The PDK used here is IHP SG13G2 with a modified .lib file: the timing, capacitance and power values were changed, while the .lef, .gds and wire RC files are unchanged. All results below are for the modified .lib, and differ from what the original PDK gives.

[src/rtl/fifo_write_arbiter_if.sv]
// rtl/fifo_write_arbiter_if.sv - requester and FIFO write-port signal bundle for fifo_write_arbiter
interface fifo_write_arbiter_if #(
  parameter int WIDTH   = 32,
  parameter int NUM_REQ = 4
);
  localparam int OW = $clog2(NUM_REQ);

  logic [NUM_REQ-1:0]       req;
  logic [NUM_REQ-1:0]       req_last;
  logic [NUM_REQ*WIDTH-1:0] req_data;
  logic [NUM_REQ-1:0]       grant;
  logic                     full;
  logic                     write_en;
  logic [WIDTH-1:0]         write_data;
  logic [OW-1:0]            owner;
  logic                     busy;

  // arbiter side
  modport slave (
    input  req, req_last, req_data, full,
    output grant, write_en, write_data, owner, busy
  );

  // requesters plus FIFO side
  modport master (
    output req, req_last, req_data, full,
    input  grant, write_en, write_data, owner, busy
  );
endinterface

[src/rtl/fifo_write_arbiter.sv]
// rtl/fifo_write_arbiter.sv - round-robin burst arbiter in front of a shared FIFO write port
module fifo_write_arbiter #(
  parameter int WIDTH     = 32,
  parameter int NUM_REQ   = 4,
  parameter int MAX_BURST = 4
) (
  input  logic                 clk,
  input  logic                 reset_n,
  fifo_write_arbiter_if.slave  bus
);
  localparam int OW = $clog2(NUM_REQ);
  localparam int CW = $clog2(MAX_BURST + 1);

  localparam logic [0:0] ST_IDLE  = 1'b0;
  localparam logic [0:0] ST_BURST = 1'b1;

  localparam logic [NUM_REQ-1:0] GRANT_LSB = {{(NUM_REQ-1){1'b0}}, 1'b1};

  logic [0:0]    state_q, state_d;
  logic [OW-1:0] owner_q, owner_d;
  logic [OW-1:0] last_owner_q, last_owner_d;
  logic [CW-1:0] count_q, count_d;

  logic             win_found;
  logic [OW-1:0]    win_idx;
  logic [OW-1:0]    cand;
  logic             own_req;
  logic             own_last;
  logic [WIDTH-1:0] own_data;
  logic             accept;
  logic             burst_end;

  // Round-robin search: last_owner+1 first, last_owner itself last.
  always_comb begin
    win_found = 1'b0;
    win_idx   = '0;
    cand      = '0;
    for (int i = 1; i <= NUM_REQ; i++) begin
      cand = last_owner_q + OW'(i);
      if (!win_found && bus.req[cand]) begin
        win_found = 1'b1;
        win_idx   = cand;
      end
    end
  end

  // Select the current owner's request, last flag and word.
  always_comb begin
    own_req  = bus.req[owner_q];
    own_last = bus.req_last[owner_q];
    own_data = '0;
    for (int i = 0; i < NUM_REQ; i++) begin
      if (OW'(i) == owner_q) begin
        own_data = bus.req_data[i*WIDTH +: WIDTH];
      end
    end
  end

  // A word is taken when the owner presents one and the FIFO has room; the
  // burst closes on its last word, on the MAX_BURST-th word, or when the
  // owner lets go of req (abandon, nothing written).
  always_comb begin
    accept    = (state_q == ST_BURST) && own_req && !bus.full;
    burst_end = (state_q == ST_BURST) &&
                (!own_req || (accept && (own_last || count_q == CW'(MAX_BURST - 1))));
  end

  // Next-state logic. A finished burst always drops to IDLE with last_owner
  // updated, and IDLE is where the next winner is picked; that IDLE cycle is
  // the one-cycle turnaround between consecutive bursts.
  always_comb begin
    state_d      = state_q;
    owner_d      = owner_q;
    last_owner_d = last_owner_q;
    count_d      = count_q;
    if (state_q == ST_IDLE) begin
      if (win_found) begin
        state_d = ST_BURST;
        owner_d = win_idx;
        count_d = '0;
      end
    end else if (burst_end) begin
      state_d      = ST_IDLE;
      last_owner_d = owner_q;
      count_d      = '0;
    end else if (accept) begin
      count_d = count_q + 1'b1;
    end
  end

  // State registers; reset leaves requester 0 first in line.
  always_ff @(posedge clk or negedge reset_n) begin
    if (!reset_n) begin
      state_q      <= ST_IDLE;
      owner_q      <= '0;
      last_owner_q <= OW'(NUM_REQ - 1);
      count_q      <= '0;
    end else begin
      state_q      <= state_d;
      owner_q      <= owner_d;
      last_owner_q <= last_owner_d;
      count_q      <= count_d;
    end
  end

  assign bus.write_en   = accept;
  assign bus.grant      = accept ? (GRANT_LSB << owner_q) : '0;
  assign bus.write_data = (state_q == ST_BURST) ? own_data : '0;
  assign bus.owner      = owner_q;
  assign bus.busy       = (state_q == ST_BURST);
endmodule

[src/flat_wrapper.sv]
// flat-port wrapper written by rule: the top's interface ports become plain ports
module fifo_write_arbiter_flat 
#(
  parameter int WIDTH     = 32,
  parameter int NUM_REQ   = 4,
  parameter int MAX_BURST = 4
)
  (clk, reset_n, bus_req, bus_req_last, bus_req_data, bus_full, bus_grant, bus_write_en, bus_write_data, bus_owner, bus_busy);
  fifo_write_arbiter_if #(.WIDTH(WIDTH), .NUM_REQ(NUM_REQ)) bus_i ();
  input  logic clk;
  input  logic reset_n;
  input wire logic [$bits(bus_i.req)-1:0] bus_req;
  input wire logic [$bits(bus_i.req_last)-1:0] bus_req_last;
  input wire logic [$bits(bus_i.req_data)-1:0] bus_req_data;
  input wire logic [$bits(bus_i.full)-1:0] bus_full;
  output wire logic [$bits(bus_i.grant)-1:0] bus_grant;
  output wire logic [$bits(bus_i.write_en)-1:0] bus_write_en;
  output wire logic [$bits(bus_i.write_data)-1:0] bus_write_data;
  output wire logic [$bits(bus_i.owner)-1:0] bus_owner;
  output wire logic [$bits(bus_i.busy)-1:0] bus_busy;
  assign bus_i.req = bus_req;
  assign bus_i.req_last = bus_req_last;
  assign bus_i.req_data = bus_req_data;
  assign bus_i.full = bus_full;
  assign bus_grant = bus_i.grant;
  assign bus_write_en = bus_i.write_en;
  assign bus_write_data = bus_i.write_data;
  assign bus_owner = bus_i.owner;
  assign bus_busy = bus_i.busy;
  fifo_write_arbiter #(.WIDTH(WIDTH), .NUM_REQ(NUM_REQ), .MAX_BURST(MAX_BURST)) u_core (.clk(clk), .reset_n(reset_n), .bus(bus_i));
endmodule
[config.mk]
export PLATFORM = ihp-sg13g2
export DESIGN_NAME = fifo_write_arbiter_flat
export DESIGN_NICKNAME = d
export VERILOG_FILES = /design/src/rtl/fifo_write_arbiter_if.sv /design/src/rtl/fifo_write_arbiter.sv /design/src/flat_wrapper.sv
export SDC_FILE = /design/constraint.sdc
export NUM_CORES = 1
export LEC_CHECK = 0
export BUFFER_PORTS_ARGS = -buffer_cell sg13g2_buf_2
export CORE_AREA = 25 25 115 118
export DETAILED_ROUTE_END_ITERATION = 16
export DIE_AREA = 0 0 140 143
export LIB_FILES = /design/modified/sg13g2_stdcell_typ_1p20V_25C.lib
export PLACE_DENSITY = 0.76
export SLEW_MARGIN = 15
export SYNTH_ARGS = -nofsm -noshare
export SYNTH_HDL_FRONTEND = slang
export SYNTH_SLANG_ARGS = --single-unit
[constraint.sdc]
create_clock -name clk -period 1 [get_ports clk]
set_clock_uncertainty 0.15 [all_clocks]
set_input_delay 0.2 -clock clk [delete_from_list [all_inputs] [get_ports clk]]
set_output_delay 0.2 -clock clk [all_outputs]
set_load 0.005 [all_outputs]
[ihp-sg13g2_excerpts/config.mk]
# Excerpt of ihp-sg13g2/config.mk
# The design's config.mk overrides what is set with ?=.
export DONT_USE_CELLS += \
sg13g2_lgcp_1 \
sg13g2_sighold \
sg13g2_slgcp_1 \
sg13g2_dfrbp_2
export MIN_ROUTING_LAYER    ?= Metal2
export MAX_ROUTING_LAYER    ?= Metal5
[ihp-sg13g2_excerpts/tech.lef]
# Excerpt of ihp-sg13g2/lef/sg13g2_tech.lef
LAYER Metal2
  TYPE ROUTING ;
  DIRECTION VERTICAL ;
  PITCH 0.48 ;
  WIDTH 0.20 ;
END Metal2
LAYER Metal3
  TYPE ROUTING ;
  DIRECTION HORIZONTAL ;
  PITCH 0.42 ;
  WIDTH 0.20 ;
END Metal3
LAYER Metal4
  TYPE ROUTING ;
  DIRECTION VERTICAL ;
  PITCH 0.48 ;
  WIDTH 0.20 ;
END Metal4
LAYER Metal5
  TYPE ROUTING ;
  DIRECTION HORIZONTAL ;
  PITCH 0.42 ;
  WIDTH 0.20 ;
END Metal5
# Excerpt of ihp-sg13g2/lef/sg13g2_stdcell.lef
SITE CoreSite
  CLASS CORE ;
  SIZE 0.48 BY 3.78 ;
END CoreSite
[ihp-sg13g2_excerpts/setRC.tcl]
# Excerpt of ihp-sg13g2/setRC.tcl
# Resistance in kohm and capacitance in pF, per um of wire. Final timing uses extracted values instead.
set_layer_rc -layer Metal2 -resistance 2.53519E-03 -capacitance 1.69121E-04
set_layer_rc -layer Metal3 -resistance 1.54329E-03 -capacitance 1.82832E-04
set_layer_rc -layer Metal4 -resistance 6.31424E-04 -capacitance 1.66454E-04
set_layer_rc -layer Metal5 -resistance 6.84051E-04 -capacitance 8.57431E-05
set_wire_rc -signal -resistance 2.07259E-03 -capacitance 1.73072E-04
set_wire_rc -clock -resistance 2.48603E-03 -capacitance 1.44812E-04
[ihp-sg13g2_excerpts/modified/cells.lib]
/* Modified .lib (not the original IHP SG13G2 values) */
/* Excerpt of the modified library that the flow read. Cells: for some kinds of gate, the type with
   the most total area after synthesis of the first run. It also covers part of the worst setup path
   after synthesis of the first run. Delay tables are given for some arcs of that path, cut to the
   rows and columns near its slews and loads. Of an arc's conditions, only those that set its delay
   on the path are kept. Further tables are examples, with their first few index points only.
   Everything else is left out. */
/* /design/modified/sg13g2_stdcell_typ_1p20V_25C.lib (modified) */
library (sg13g2_stdcell_typ_1p20V_25C) {
  delay_model : table_lookup;
  capacitive_load_unit (1,pf);
  leakage_power_unit : "1pW";
  time_unit : "1ns";
  voltage_unit : "1V";
  input_threshold_pct_fall : 50;
  input_threshold_pct_rise : 50;
  nom_voltage : 1.2;
  output_threshold_pct_fall : 50;
  output_threshold_pct_rise : 50;
  slew_lower_threshold_pct_fall : 20;
  slew_lower_threshold_pct_rise : 20;
  slew_upper_threshold_pct_fall : 80;
  slew_upper_threshold_pct_rise : 80;
  power_lut_template (POWER_7x7ds1) {
    variable_1 : input_transition_time;
    variable_2 : total_output_net_capacitance;
  }
  lu_table_template (TIMING_DELAY_7x7ds1) {
    variable_1 : input_net_transition;
    variable_2 : total_output_net_capacitance;
  }
  power_lut_template (passive_POWER_7x1ds1) {
    variable_1 : input_transition_time;
  }
  cell (sg13g2_a21oi_1) {
    area : 9.072;
    cell_leakage_power : 103.029;
    pin (Y) {
      direction : "output";
      function : "!((A1*A2)+B1)";
      timing () {
        related_pin : "A1";
        timing_sense : negative_unate;
        timing_type : combinational;
        cell_rise (TIMING_DELAY_7x7ds1) {
          index_1 ("0.0186, 0.0966");
          index_2 ("0.001, 0.0234");
          values ( \
            "0.0520703, 0.19836", \
            "0.0806391, 0.23439" \
          );
        }
      }
    }
    pin (A1) {
      direction : "input";
      capacitance : 0.00400851;
      rise_capacitance : 0.00397127;
      fall_capacitance : 0.00404575;
    }
    pin (A2) {
      direction : "input";
      capacitance : 0.00405582;
      rise_capacitance : 0.00411744;
      fall_capacitance : 0.0039942;
    }
    pin (B1) {
      direction : "input";
      capacitance : 0.00382813;
      rise_capacitance : 0.0039219;
      fall_capacitance : 0.00373436;
    }
  }
  cell (sg13g2_and2_1) {
    area : 9.072;
    cell_leakage_power : 218.8;
    pin (X) {
      direction : "output";
      function : "(A*B)";
      timing () {
        related_pin : "A";
        timing_sense : positive_unate;
        timing_type : combinational;
        cell_rise (TIMING_DELAY_7x7ds1) {
          index_1 ("0.0186, 0.0966, 0.174");
          index_2 ("0.001, 0.0234, 0.039");
          values ( \
            "0.0550269, 0.112118, 0.148392", \
            "0.0817444, 0.139643, 0.175854", \
            "0.0992771, 0.157862, 0.19426" \
          );
        }
      }
      internal_power () {
        related_pin : "B";
        rise_power (POWER_7x7ds1) {
          index_1 ("0.0186, 0.0966");
          index_2 ("0.001, 0.0234, 0.039");
          values ( \
            "0.00969446, 0.0101938, 0.0101967", \
            "0.00938861, 0.00983558, 0.00995509" \
          );
        }
      }
    }
    pin (A) {
      direction : "input";
      capacitance : 0.00277139;
      rise_capacitance : 0.00277336;
      fall_capacitance : 0.00276941;
    }
    pin (B) {
      direction : "input";
      capacitance : 0.00276437;
      rise_capacitance : 0.00282256;
      fall_capacitance : 0.00270619;
    }
  }
  cell (sg13g2_buf_1) {
    area : 7.2576;
    cell_leakage_power : 116.936;
    pin (X) {
      direction : "output";
      function : "A";
      timing () {
        related_pin : "A";
        timing_sense : positive_unate;
        timing_type : combinational;
        cell_rise (TIMING_DELAY_7x7ds1) {
          index_1 ("0.0186, 0.0966");
          index_2 ("0.0234, 0.039");
          values ( \
            "0.0980178, 0.135057", \
            "0.126844, 0.163944" \
          );
        }
      }
    }
    pin (A) {
      direction : "input";
      capacitance : 0.00199178;
      rise_capacitance : 0.0020176;
      fall_capacitance : 0.00196596;
    }
  }
  cell (sg13g2_buf_8) {
    area : 23.5872;
    pin (X) {
      direction : "output";
      function : "A";
      timing () {
        related_pin : "A";
        timing_sense : positive_unate;
        timing_type : combinational;
        cell_fall (TIMING_DELAY_7x7ds1) {
          index_1 ("0.0186, 0.0966, 0.174");
          index_2 ("0.001, 0.1872, 0.312");
          values ( \
            "0.0535847, 0.109296, 0.139657", \
            "0.0851683, 0.141908, 0.17232", \
            "0.106196, 0.164776, 0.1952" \
          );
        }
      }
    }
    pin (A) {
      direction : "input";
      capacitance : 0.00753789;
      rise_capacitance : 0.00766379;
      fall_capacitance : 0.00741199;
    }
  }
  cell (sg13g2_dfrbpq_1) {
    area : 48.9888;
    cell_leakage_power : 770.879;
    pin (Q) {
      direction : "output";
      function : "IQ";
      timing () {
        related_pin : "CLK";
        timing_sense : non_unate;
        timing_type : rising_edge;
        cell_fall (TIMING_DELAY_7x7ds1) {
          index_1 ("0.0186, 0.0966");
          index_2 ("0.001, 0.0234");
          values ( \
            "0.120342, 0.163112", \
            "0.149677, 0.192545" \
          );
        }
      }
    }
    pin (CLK) {
      direction : "input";
      capacitance : 0.00285277;
      rise_capacitance : 0.00305843;
      fall_capacitance : 0.00261283;
      internal_power () {
        rise_power (passive_POWER_7x1ds1) {
          index_1 ("0.0186, 0.0966, 0.174");
          values ( \
            "0.00839557, 0.00810198, 0.00812204" \
          );
        }
      }
    }
    pin (D) {
      direction : "input";
      capacitance : 0.00146221;
      rise_capacitance : 0.00145182;
      fall_capacitance : 0.00147261;
    }
    pin (RESET_B) {
      direction : "input";
      capacitance : 0.00523926;
      rise_capacitance : 0.00524949;
      fall_capacitance : 0.00523073;
    }
    ff (IQ,IQN) {
      clear : "RESET_B'";
      clocked_on : "CLK";
      next_state : "D";
    }
  }
  cell (sg13g2_inv_1) {
    area : 5.4432;
    cell_leakage_power : 58.593;
    pin (Y) {
      direction : "output";
      function : "!(A)";
      timing () {
        related_pin : "A";
        timing_sense : negative_unate;
        timing_type : combinational;
        cell_rise (TIMING_DELAY_7x7ds1) {
          index_1 ("0.0186, 0.0966");
          index_2 ("0.001, 0.0234, 0.039");
          values ( \
            "0.0211816, 0.0874438, 0.131981", \
            "0.0410284, 0.1312, 0.177512" \
          );
        }
      }
    }
    pin (A) {
      direction : "input";
      capacitance : 0.0028101;
      rise_capacitance : 0.00286082;
      fall_capacitance : 0.0027594;
    }
  }
  cell (sg13g2_mux4_1) {
    area : 38.1024;
    cell_leakage_power : 641.665;
    pin (X) {
      direction : "output";
      function : "(A0*(!S0*!S1))+(A1*(S0*!S1))+(A2*(!S0*S1))+(A3*(S0*S1))";
      timing () {
        related_pin : "S0";
        timing_sense : negative_unate;
        timing_type : combinational;
        when : "(A2 * !A3 * S1)";
        cell_rise (TIMING_DELAY_7x7ds1) {
          index_1 ("0.0186, 0.0966, 0.174");
          index_2 ("0.001, 0.0234");
          values ( \
            "0.131834, 0.192302", \
            "0.15981, 0.220522", \
            "0.178678, 0.23908" \
          );
        }
      }
      internal_power () {
        related_pin : "S1";
        rise_power (POWER_7x7ds1) {
          index_1 ("0.0186, 0.0966");
          index_2 ("0.001, 0.0234, 0.039");
          values ( \
            "0.00691592, 0.00719417, 0.00723667", \
            "0.00718878, 0.00752581, 0.00754795" \
          );
        }
      }
    }
    pin (A0) {
      direction : "input";
      capacitance : 0.00255981;
      rise_capacitance : 0.00259981;
      fall_capacitance : 0.00251981;
    }
    pin (A1) {
      direction : "input";
      capacitance : 0.00253896;
      rise_capacitance : 0.00257651;
      fall_capacitance : 0.00250142;
    }
    pin (A2) {
      direction : "input";
      capacitance : 0.00255857;
      rise_capacitance : 0.00259698;
      fall_capacitance : 0.00252016;
    }
    pin (A3) {
      direction : "input";
      capacitance : 0.00261539;
      rise_capacitance : 0.00265272;
      fall_capacitance : 0.00257804;
    }
    pin (S0) {
      direction : "input";
      capacitance : 0.00758888;
      rise_capacitance : 0.00904421;
      fall_capacitance : 0.00613355;
    }
    pin (S1) {
      direction : "input";
      capacitance : 0.00461661;
      rise_capacitance : 0.00466744;
      fall_capacitance : 0.00456578;
    }
  }
  cell (sg13g2_nand2_1) {
    area : 7.2576;
    pin (Y) {
      direction : "output";
      function : "!(A*B)";
      timing () {
        related_pin : "B";
        timing_sense : negative_unate;
        timing_type : combinational;
        cell_fall (TIMING_DELAY_7x7ds1) {
          index_1 ("0.0186, 0.0966");
          index_2 ("0.001, 0.0234, 0.039");
          values ( \
            "0.0287499, 0.105104, 0.157324", \
            "0.0489494, 0.135349, 0.188213" \
          );
        }
      }
    }
    pin (A) {
      direction : "input";
      capacitance : 0.00378057;
      rise_capacitance : 0.00383521;
      fall_capacitance : 0.00372593;
    }
    pin (B) {
      direction : "input";
      capacitance : 0.00390134;
      rise_capacitance : 0.0040558;
      fall_capacitance : 0.00374686;
    }
  }
  cell (sg13g2_nand4_1) {
    area : 10.8864;
    cell_leakage_power : 154.756;
    pin (Y) {
      direction : "output";
      function : "!(A*B*C*D)";
    }
    pin (A) {
      direction : "input";
      capacitance : 0.00376105;
      rise_capacitance : 0.00380224;
      fall_capacitance : 0.00371985;
    }
    pin (B) {
      direction : "input";
      capacitance : 0.00394355;
      rise_capacitance : 0.00407014;
      fall_capacitance : 0.00381693;
    }
    pin (C) {
      direction : "input";
      capacitance : 0.00396808;
      rise_capacitance : 0.00411133;
      fall_capacitance : 0.00382483;
    }
    pin (D) {
      direction : "input";
      capacitance : 0.00392914;
      rise_capacitance : 0.00408886;
      fall_capacitance : 0.00376942;
    }
  }
  cell (sg13g2_nor2_1) {
    area : 7.2576;
    cell_leakage_power : 91.2159;
    pin (Y) {
      direction : "output";
      function : "!(A+B)";
      timing () {
        related_pin : "B";
        timing_sense : negative_unate;
        timing_type : combinational;
        cell_rise (TIMING_DELAY_7x7ds1) {
          index_1 ("0.0186, 0.0966, 0.174");
          index_2 ("0.001, 0.0234");
          values ( \
            "0.0212662, 0.10073", \
            "0.034991, 0.121913", \
            "0.0424045, 0.141869" \
          );
        }
      }
    }
    pin (A) {
      direction : "input";
      capacitance : 0.00322312;
      rise_capacitance : 0.00319291;
      fall_capacitance : 0.00325333;
    }
    pin (B) {
      direction : "input";
      capacitance : 0.0030942;
      rise_capacitance : 0.00317234;
      fall_capacitance : 0.00301606;
    }
  }
  cell (sg13g2_o21ai_1) {
    area : 9.072;
    cell_leakage_power : 192.493;
    pin (Y) {
      direction : "output";
      function : "!((A1+A2)*B1)";
      timing () {
        related_pin : "A1";
        timing_sense : negative_unate;
        timing_type : combinational;
        cell_rise (TIMING_DELAY_7x7ds1) {
          index_1 ("0.0186, 0.0966, 0.174");
          index_2 ("0.001, 0.0234");
          values ( \
            "0.0401049, 0.134176", \
            "0.057209, 0.153619", \
            "0.0683304, 0.170259" \
          );
        }
      }
    }
    pin (A1) {
      direction : "input";
      capacitance : 0.00357384;
      rise_capacitance : 0.00367203;
      fall_capacitance : 0.00347566;
    }
    pin (A2) {
      direction : "input";
      capacitance : 0.00354104;
      rise_capacitance : 0.00373919;
      fall_capacitance : 0.00334288;
    }
    pin (B1) {
      direction : "input";
      capacitance : 0.00340221;
      rise_capacitance : 0.0034976;
      fall_capacitance : 0.00330682;
    }
  }
  cell (sg13g2_or2_1) {
    area : 9.072;
    cell_leakage_power : 203.364;
    pin (X) {
      direction : "output";
      function : "(A+B)";
      timing () {
        related_pin : "A";
        timing_sense : positive_unate;
        timing_type : combinational;
        cell_rise (TIMING_DELAY_7x7ds1) {
          index_1 ("0.0186, 0.0966, 0.174");
          index_2 ("0.001, 0.0234, 0.039");
          values ( \
            "0.037202, 0.0807451, 0.109411", \
            "0.0617301, 0.105618, 0.134319", \
            "0.077548, 0.12201, 0.150684" \
          );
        }
      }
    }
    pin (A) {
      direction : "input";
      capacitance : 0.00293781;
      rise_capacitance : 0.00292657;
      fall_capacitance : 0.00294905;
    }
    pin (B) {
      direction : "input";
      capacitance : 0.00273357;
      rise_capacitance : 0.00279526;
      fall_capacitance : 0.00267187;
    }
  }
}
(results with the modified .lib)
### Cells and area after synthesis of the first run, for the excerpt's cell types

Instances and area
* mux4_1: count 33, area of all instances 1257.4 µm²
* dfrbpq_1: count 8, area of all instances 391.9 µm²
* and2_1: count 36, area of all instances 326.6 µm²
* buf_1: count 11, area of all instances 79.8 µm²
* nand4_1: count 7, area of all instances 76.2 µm²
* nor2_1: count 10, area of all instances 72.6 µm²
* a21oi_1: count 7, area of all instances 63.5 µm²
* inv_1: count 6, area of all instances 32.7 µm²
* o21ai_1: count 3, area of all instances 27.2 µm²
* buf_8: count 1, area of all instances 23.6 µm²
* nand2_1: count 3, area of all instances 21.8 µm²
* or2_1: count 1, area of all instances 9.1 µm²
* other types (12): count 30, area of all instances 328.3 µm²
* all cells: count 156, area of all instances 2710.6 µm²

### Slew, load and delay along the worst setup path after synthesis of the first run

OpenSTA, ideal clock, no wires.

* path kind: reg-to-output
* launch clock arrival: 0.0000 ns

Arcs
* dfrbpq_1: timing arc CLK to Q, edge in and out rise to fall, input transition 0.0000 ns, load 0.0124 pF, arc delay 0.1351 ns
* buf_8: timing arc A to X, edge in and out fall to fall, input transition 0.0368 ns, load 0.0183 pF, arc delay 0.0662 ns
* mux4_1: timing arc S0 to X, edge in and out fall to rise, input transition 0.0196 ns, load 0.0020 pF, arc delay 0.1350 ns
* buf_1: timing arc A to X, edge in and out rise to rise, input transition 0.0237 ns, load 0.0320 pF, arc delay 0.1204 ns
* and2_1: timing arc A to X, edge in and out rise to rise, input transition 0.1178 ns, load 0.0020 pF, arc delay 0.0892 ns
* buf_1: timing arc A to X, edge in and out rise to rise, input transition 0.0217 ns, load 0.0250 pF, arc delay 0.1030 ns
* nand2_1: timing arc B to Y, edge in and out rise to fall, input transition 0.0937 ns, load 0.0060 pF, arc delay 0.0675 ns
* nor2_1: timing arc B to Y, edge in and out fall to rise, input transition 0.0564 ns, load 0.0050 pF, arc delay 0.0428 ns

* data arrival time: 0.7592 ns
* required time: 0.6500 ns
* setup slack: -0.1092 ns

(results with the modified .lib)
==> impl_results.md, run 1 <==
- Outcome: finished with violations
- Failing checks: negative setup slack
- Fin crit period: 1.11 ns
- Worst-path fanout max: 4
- Critical path arrival: 0.76 ns
- PnR worst setup slack: -0.113 ns
- Worst Max-Slew Pin Slew: 0.177 ns
- Max H-tree Level: 1
- Routed WL: 12.8 mm
- Antenna Cells: 0
- RSZ-0062 raised after global routing: yes
- CTS root buf: buf_4
- Initial Util: about a third
- Routability cong.: 0.674
- Yosys top cell by area: mux4_1
- Crit-path max cell delay: 0.19 ns
- Crit path max-delay cell type: mux4_1
- Ranking of synthesized cells by area: mux4_1, dfrbpq_1, and2_1, buf_1, nand4_1
- Worst setup EP type: output pin
- Drt initial violations: 201
- # DRC: 0
- Fillcell total: 420
- R2R setup slack: -0.11 ns
- Synth-to-Final Area Change: 89.4%
- WS Path Type: flip-flop to output pin
- DR vias/cell: 5.54
- Post-synth top flop: dfrbpq_1
- # Taps: 0
- Seq/Total Area, Yosys: between 10% and 20%
- Synth cell types: 24
- CTS tree: built
- Share of cells above drive strength 1: about three fifths
- Input/output buffers: around 180
- Clock-pin slew on the worst setup and hold paths: about 0.030 ns
- Leakage: 299 nW
- Synth Net Count: 295
- Post-Syn Area: between 2000 and 3000 sq um
- TritonRoute pass-1 iters: 4
- Die height: 143 microns
- Synth Area per Inst: 17.4 sq um
- Cell Rows: 24
- CP delay by family, top: simple AND/OR/NAND/NOR gates
- CP Launch Type: flip-flop
- Pwr Total: 0.00496 W
- Fin. Hold Viols: 0
- Skew-Pair Late Insertion Delay: 0.13 ns
- Fin area: 5130 sq um
- # IOs: 179
- Yosys Warn Count: 1
- Peak supply drop: around 8.4 mV
- Critical Path, Cell by Cell: mux4_1 -> and2_2 -> nand2_2 -> nor2_1 -> buf_2
- Routed len/inst: 34.0 microns
- Grt total ovfl: 0
- Max_slew headroom: 92.9%
- CTS buffer count: 3
- Max clock buf depth: 2
- Final ANT Viol Nets: 0
- Post-Syn Instances: roughly 160
- Clk sinks: 8
- Pre-CTS setup slack: -0.0579 ns
- Die width: around 140 microns
- Core ar.: around 8100 sq um
- Vias in the first global route: 1998
- Final Cycle Share: 111%
- Power density of the placed cells: around 970 nW/um^2
- Top cells by count, synth: and2_1, mux4_1, buf_1
- Max-fanout violation count: 0
- Setup TNS: -3.42 ns
- Largest net degree at the start of global routing: 9
- Gr usage total: around 7.9%
- Buf/Inv on CP: 1
- Final setup fails: 43
- Global-route wire length before repair: 16.7 mm
- Vias: 2090
- Final net count: approximately 520
- Cell with the most instances after synthesis: and2_1
- Max Cap Viol: 0
- Synth Register Bits: 8
- Post-DP HPWL: 11.1 mm
- Max-slew violations: 0
- Fin Hold WS: 0.0841 ns
- Die area: between 20000 and 25000 sq um
- Synth top area share: 46.4%
- FMAX: 0.898 GHz
- Area after DPL: between 4000 and 5000 sq um
- WP data required: 0.65 ns
- Antenna violations before repair: 0
- Worst hold path type: flip-flop to flip-flop
[registers in the layout (all words and copies together) (netlist names)]
register and count:
u_core.bus.busy 1, u_core.bus.owner 2, u_core.count_q 3, u_core.last_owner_q 2
[worst register-to-register path: cells and delay by family (launching register included)]
kind | cells | stage delay (ns)
AOI/OAI and AO/OA | 2 | 0.18
buffers and inverters | 4 | 0.33
DFF | 1 | 0.17
muxes | 1 | 0.21
[final cells by class]
cell class	instances	area, sq um	share of cell area (%)
multi-input cells	125	2150	41.9
repair buffers	234	2500	48.7
inverters	6	34.5	0.671
clock buffers	4	50.8	0.989
flip-flops and latches	8	397	7.74
[stage by stage]
| step | std cells | util [%] |
|---|---|---|
| 2_1_floorplan | 156 | - |
| 3_3_place_gp | 357 | 57.4 |
| 3_5_place_dp | 357 | 57.4 |
| 4_1_cts | 369 | 61.0 |
| 5_1_grt | 377 | 63.4 |
| 6_report | 377 | 63.4 |
[cells by family after synthesis]
family / synth area share, %
AO/OA/AOI/OAI: 7.36
buffers and inverters: 6.89
flip-flops: 14.5
multiplexers: 47.1
AND/OR/NAND/NOR: 24.2
[metal layers]
metal | track usage [%] | vias up | wire length (microns)
Metal1 | - | 1084 | -
Metal4 | 0 | 2 | 348
Metal5 | 0 | - | 6
Metal2 | 21.0 | 943 | 6890
Metal3 | 12.0 | 61 | 5580
[cell usage in the layout (no fill, tap or decap), types with 6 or more instances in the layout]
| master | netlist | routed |
|---|---|---|
| nand4_1 | 7 | 7 |
| mux4_1 | 33 | 33 |
| buf_4 | 1 | 6 |
| buf_16 | 0 | 7 |
| buf_1 | 11 | 29 |
| buf_2 | 4 | 185 |
| a21oi_1 | 7 | 7 |
| nor2_1 | 10 | 8 |
| and2_1 | 36 | 35 |
| buf_8 | 1 | 11 |
[path summary, 6_finish.rpt]
| kind | depth (start not counted) | end | start |
|---|---|---|---|
| max | 5 | bus_grant[1] | u_core.bus.owner[0] |
| min | 2 | u_core.count_q[2] | u_core.count_q[2] |
| max reg2reg | 7 | u_core.count_q[0] | u_core.bus.owner[0] |
| min reg2reg | 2 | u_core.count_q[2] | u_core.count_q[2] |
| max in group asynchronous | 1 | u_core.bus.busy | reset_n |
| min in group asynchronous | 1 | u_core.last_owner_q[0] | reset_n |
[power breakdown]
part | internal, W | switching (W) | total (W)
clock network | 0.0000918 | 0.0000697 | 0.000162
logic | 0.00261 | 0.00161 | 0.00423
registers | 0.000464 | 0.000110 | 0.000574
total | 0.00317 | 0.00179 | 0.00496
[what timing repair did]
| item | CTS | global route |
|---|---|---|
| pin swaps | 3 | 6 |
| setup endpoints to repair | 38 | 43 |
| gates resized for setup | 20 | 11 |
| hold buffers | 0 | 0 |
| setup buffers | 8 | 8 |
| hold endpoints to repair | 0 | 0 |
| cloned | 0 | 0 |
(Power assumes the default switching activity.)
==> run 2, diff against run 1 <==
Settings changed: CELL_PAD_IN_SITES_DETAIL_PLACEMENT set to 0, CELL_PAD_IN_SITES_GLOBAL_PLACEMENT set to 1, CORE_AREA 25 25 115 118 to 25 25 133 136, DIE_AREA 0 0 140 143 to 0 0 158 161, PLACE_DENSITY 0.76 to unset, PLACE_DENSITY_LB_ADDON set to 0.1.
(results with the modified .lib)
==> impl_results.md, run 2 (synthesized netlist as in run 1, its figures left out) <==
- Outcome: finished with violations
- Failing checks: negative setup slack
- Cell Rows: 28
- CP Launch Type: flip-flop
- Largest net degree at the start of global routing: 9
- Antenna violations before repair: 0
- Synth-to-Final Area Change: 82.3%
- Gr usage total: 6.39%
- PnR worst setup slack: -0.103 ns
- Global-route wire length before repair: 17.6 mm
- Drt initial violations: 90
- Die area: 25400 sq um
- Critical path arrival: around 0.75 ns
- Final setup fails: 43
- Routed len/inst: 35.2 microns
- Worst Max-Slew Pin Slew: 0.153 ns
- Initial Util: 23.8%
- Most common cell after layout, fill and taps aside: buf_2
- Routed WL: between 10 and 15 mm
- CTS root buf: buf_4
- Skew-Pair Late Insertion Delay: between 0.1 and 0.15 ns
- Fin crit period: 1.10 ns
- # DRC: 0
- TritonRoute pass-1 iters: 4
- Fin Hold WS: 0.0797 ns
- CTS buffer count: 3
- WP data required: about 0.65 ns
- Antenna Cells: 0
- Core ar.: 11400 sq um
- Most frequent cells in the layout: buf_2, and2_1, mux4_1, buf_1, buf_8
- Clk sinks: 8
- Pwr Total: between 0.004 and 0.005 W
- Die width: 158 microns
- Clock-pin slew on the worst setup and hold paths: 0.03 ns
- Peak supply drop: 8.68 mV
- Max FFs per register: 3
- Footprint of the multi-input gates: approximately 2200 sq um
- # IOs: about 180
- Final Cycle Share: 110%
- RSZ-0062 raised after global routing: yes
- Power density of the placed cells: 953 nW/um^2
- WS Path Type: flip-flop to output pin
- # Taps: 0
- Vias: 1982
- Routability cong.: 0.616
- Input/output buffers: between 150 and 200
- DR vias/cell: 5.40
- Max-fanout violation count: 0
- Max H-tree Level: 1
- CTS tree: built
- Worst-path fanout max: 4
- Grt total ovfl: 0
- Die height: between 150 and 200 microns
- Share of cells above drive strength 1: between 50% and 60%
- Fillcell total: 740
- Max-slew violations: 0
- Leakage: 567 nW
- Setup TNS: -3.56 ns
- Final ANT Viol Nets: 0
- Post-CTS Hold Buffers: 0
- FMAX: about 0.9 GHz
- Fin. Hold Viols: 0
- Vias in the first global route: 2158
- Final net count: 507
- Worst hold path type: flip-flop to flip-flop
- Max_slew headroom: between 90% and 100%
- Max clock buf depth: 2
- Worst setup EP type: output pin
- Max Cap Viol: 0
- Post-DP HPWL: between 10 and 15 mm
- Largest reg by FF count: u_core.count_q
- Reg area: a little under 400 sq um
## run 2: worst paths after layout
check / slack, ns / depth (start not counted) / start / to
worst min-delay path: 0.08 / 2 / u_core.count_q[2] / u_core.count_q[2]
worst max register to register: -0.10 / 8 / u_core.bus.owner[0] / u_core.count_q[1]
worst min register to register: 0.08 / 2 / u_core.count_q[2] / u_core.count_q[2]
worst max-delay path: -0.10 / 4 / u_core.bus.owner[0] / bus_write_en
min in group asynchronous: 0.13 / 1 / reset_n / u_core.count_q[0]
max in group asynchronous: 0.55 / 1 / reset_n / u_core.last_owner_q[1]
## run 2: area by class of cell
class | count | share of cell area, %
clock buffer | 4 | 1.03
inverter | 6 | 0.661
multi-input combinational | 125 | 43.5
sequential | 8 | 8.00
timing repair buffer | 224 | 46.8
## run 2: timing repair
| action | CTS | global route |
|---|---|---|
| setup endpoints to repair | 39 | 43 |
| setup buffers | 2 | 3 |
| resized for setup | 21 | 8 |
| pin swaps | 4 | 2 |
## run 2: critical path, cell delays in order (launching register included)
cell and delay (ns):
dfrbpq_2 0.17, mux4_1 0.20, and2_2 0.10, buf_2 0.08, buf_2 0.06
## run 2: power by group
group	switching, W	internal [W]
Clock	0.0000845	0.0000921
Combinational	0.00152	0.00244
Sequential	0.000109	0.000460
## run 2: metrics by stage
stage,util [%],setup WS (ns),area [sq um],std cells
6_report,43.4,-0.103,4940,367
4_1_cts,42.8,-0.122,4870,364
2_1_floorplan,-,-0.0564,2810,156
3_5_place_dp,40.8,-0.0496,4650,358
3_3_place_gp,40.8,-0.0361,4650,358
5_1_grt,43.4,-0.165,4940,367
## run 2: per-layer routing
metal / global-route usage [%] / vias up / routed length (microns)
Metal1: - / 1068 / -
Metal2: 15.2 / 882 / 6480
Metal3: 10.8 / 30 / 6340
Metal4: 0 / 2 / 97
Metal5: 0 / - / 7
==> run 3, diff against run 2 <==
Settings changed: SETUP_SLACK_MARGIN set to 0.05.
(results with the modified .lib)
==> impl_results.md, run 3 (synthesized netlist as in run 1, its figures left out) <==
- Outcome: finished with violations
- Failing checks: negative setup slack
- Leakage: ~560 nW
- Drt initial violations: 64
- Final setup fails: 42
- CTS root buf: buf_4
- Final Cycle Share: 109%
- Int Power: 0.00308 W
- Worst setup EP type: output pin
- Vias in the first global route: 2342
- Final net count: 519
- CTS tree: built
- PnR worst setup slack: -0.0917 ns
- Fin Hold WS: 0.0867 ns
- Peak supply drop: 8.04 mV
- Largest net degree at the start of global routing: 9
- Input/output buffers: around 180
- Comb power frac: 85.2%
- Worst-path fanout max: 6
- Antenna Cells: 0
- CP delay by family, top: simple AND/OR/NAND/NOR gates
- Cell Rows: 28
- Max-fanout violation count: 0
- Post-DP HPWL: 12.0 mm
- Buf/Inv on CP: 2
- Routability cong.: 0.642
- Core ar.: 11400 sq um
- Max_slew headroom: 94.1%
- Most frequent cells in the layout: buf_2, and2_1, mux4_1, buf_1, buf_8
- # IOs: 179
- Die width: 158 microns
- Worst hold path type: flip-flop to flip-flop
- Seq pwr share: between 10% and 20%
- Net Switching: 0.00174 W
- Share of cells above drive strength 1: 58.3%
- CTS buffer count: 3
- Critical path arrival: 0.74 ns
- Max clock buf depth: 2
- Grt total ovfl: 0
- Worst Max-Slew Pin Slew: between 0.1 and 0.15 ns
- Die area: 25400 sq um
- FMAX: 0.916 GHz
- DR vias/cell: about 5.3
- Routed len/inst: 35.0 microns
- Initial Util: 23.8%
- Crit path max-delay cell type: dfrbpq_2
- TritonRoute pass-1 iters: 4
- Max-slew violations: 0
- Clock Power Share: under 10%
- WP data required: 0.65 ns
- Sw frac: 36.1%
- Post-CTS Hold Buffers: 0
- Synth-to-Final Area Change: 86.5%
- Clock-pin slew on the worst setup and hold paths: ~0.03 ns
- Skew-Pair Late Insertion Delay: between 0.1 and 0.15 ns
- CP Launch Type: flip-flop
- Max FFs per register: 3
- WS Path Type: flip-flop to output pin
- Gr usage total: 6.75%
- Max Cap Viol: 0
- Critical Path, Cell by Cell: buf_8 -> mux4_1 -> and2_2 -> nand2_2 -> nor2_1 -> buf_2
- Routed WL: 13.3 mm
- Largest reg by FF count: u_core.count_q
- Setup TNS: -2.66 ns
- # Taps: 0
- R2R setup slack: -0.04 ns
- RSZ-0062 raised after global routing: yes
- Clk sinks: 8
- Final ANT Viol Nets: 0
- # DRC: 0
- Fin crit period: around 1.1 ns
- Max H-tree Level: 1
- Power density of the placed cells: 954 nW/um^2
- Die height: around 160 microns
- Crit-path max cell delay: 0.15 ns
- Fin. Hold Viols: 0
- Vias: 2012
- Antenna violations before repair: 0
- Most common cell after layout, fill and taps aside: buf_2
- Global-route wire length before repair: 18.4 mm
run 3: changes by cell type in the layout (fill, tap and decap cells not counted), sizes merged:
cell and change:
buf +12
run 3: cell type report:
type	count	area, sq um
fill	735	6320
clock buffer	4	50.8
sequential	8	396
inverter	6	32.7
timing repair buffer	236	2420
multi-input combinational	125	2150
run 3: path summary, 6_finish.rpt:
kind                       cells after the start                     end                 from
max                                            6            bus_grant[1]  u_core.bus.owner[1]
min                                            2       u_core.count_q[2]    u_core.count_q[2]
max reg2reg                                    8  u_core.last_owner_q[1]  u_core.bus.owner[1]
min reg2reg                                    2       u_core.count_q[2]    u_core.count_q[2]
max in group asynchronous                      1  u_core.last_owner_q[1]              reset_n
min in group asynchronous                      1       u_core.count_q[0]              reset_n
run 3: repair_timing:
action | 4_1_cts | 5_1_grt
setup buffers | 10 | 2
endpoints found under the hold margin | 0 | 0
setup endpoints to repair | 43 | 44
cloned | 0 | 0
pin swaps | 11 | 5
gates resized for setup | 29 | 7
run 3: layer usage:
layer   global-route usage, %  wire length, microns
Metal2                   15.1                  6510
Metal3                   11.9                  6590
Metal4                  0.229                   176
Metal5                      0                     0
run 3: power by group through the flow:
stage	clock network (W)	registers, W	logic (W)
4_1_cts	0.000174	0.000542	0.00407
3_3_place_gp	0	0.000545	0.00368
6_report	0.000172	0.000542	0.00411
2_1_floorplan	0	0.000512	0.00254
3_5_place_dp	0	0.000544	0.00366
5_1_grt	0.000192	0.000558	0.00446
run 3: through the flow:
stage	worst slack [ns]	util, %	power [W]	cell area (sq um)	std cells
after floorplan	-0.0561	-	0.00305	2820	156
after detailed placement	-0.0806	40.8	0.00421	4640	364
after global routing	-0.147	44.4	0.00521	5060	379
final	-0.0917	44.4	0.00482	5060	379
after CTS	-0.107	43.8	0.00479	4990	378
after global placement	-0.0824	40.8	0.00423	4640	364
run 3: worst min-delay path: stages, from the launching register on:
cell      delay, ns
dfrbpq_1       0.14
inv_1          0.04
a21oi_1        0.03
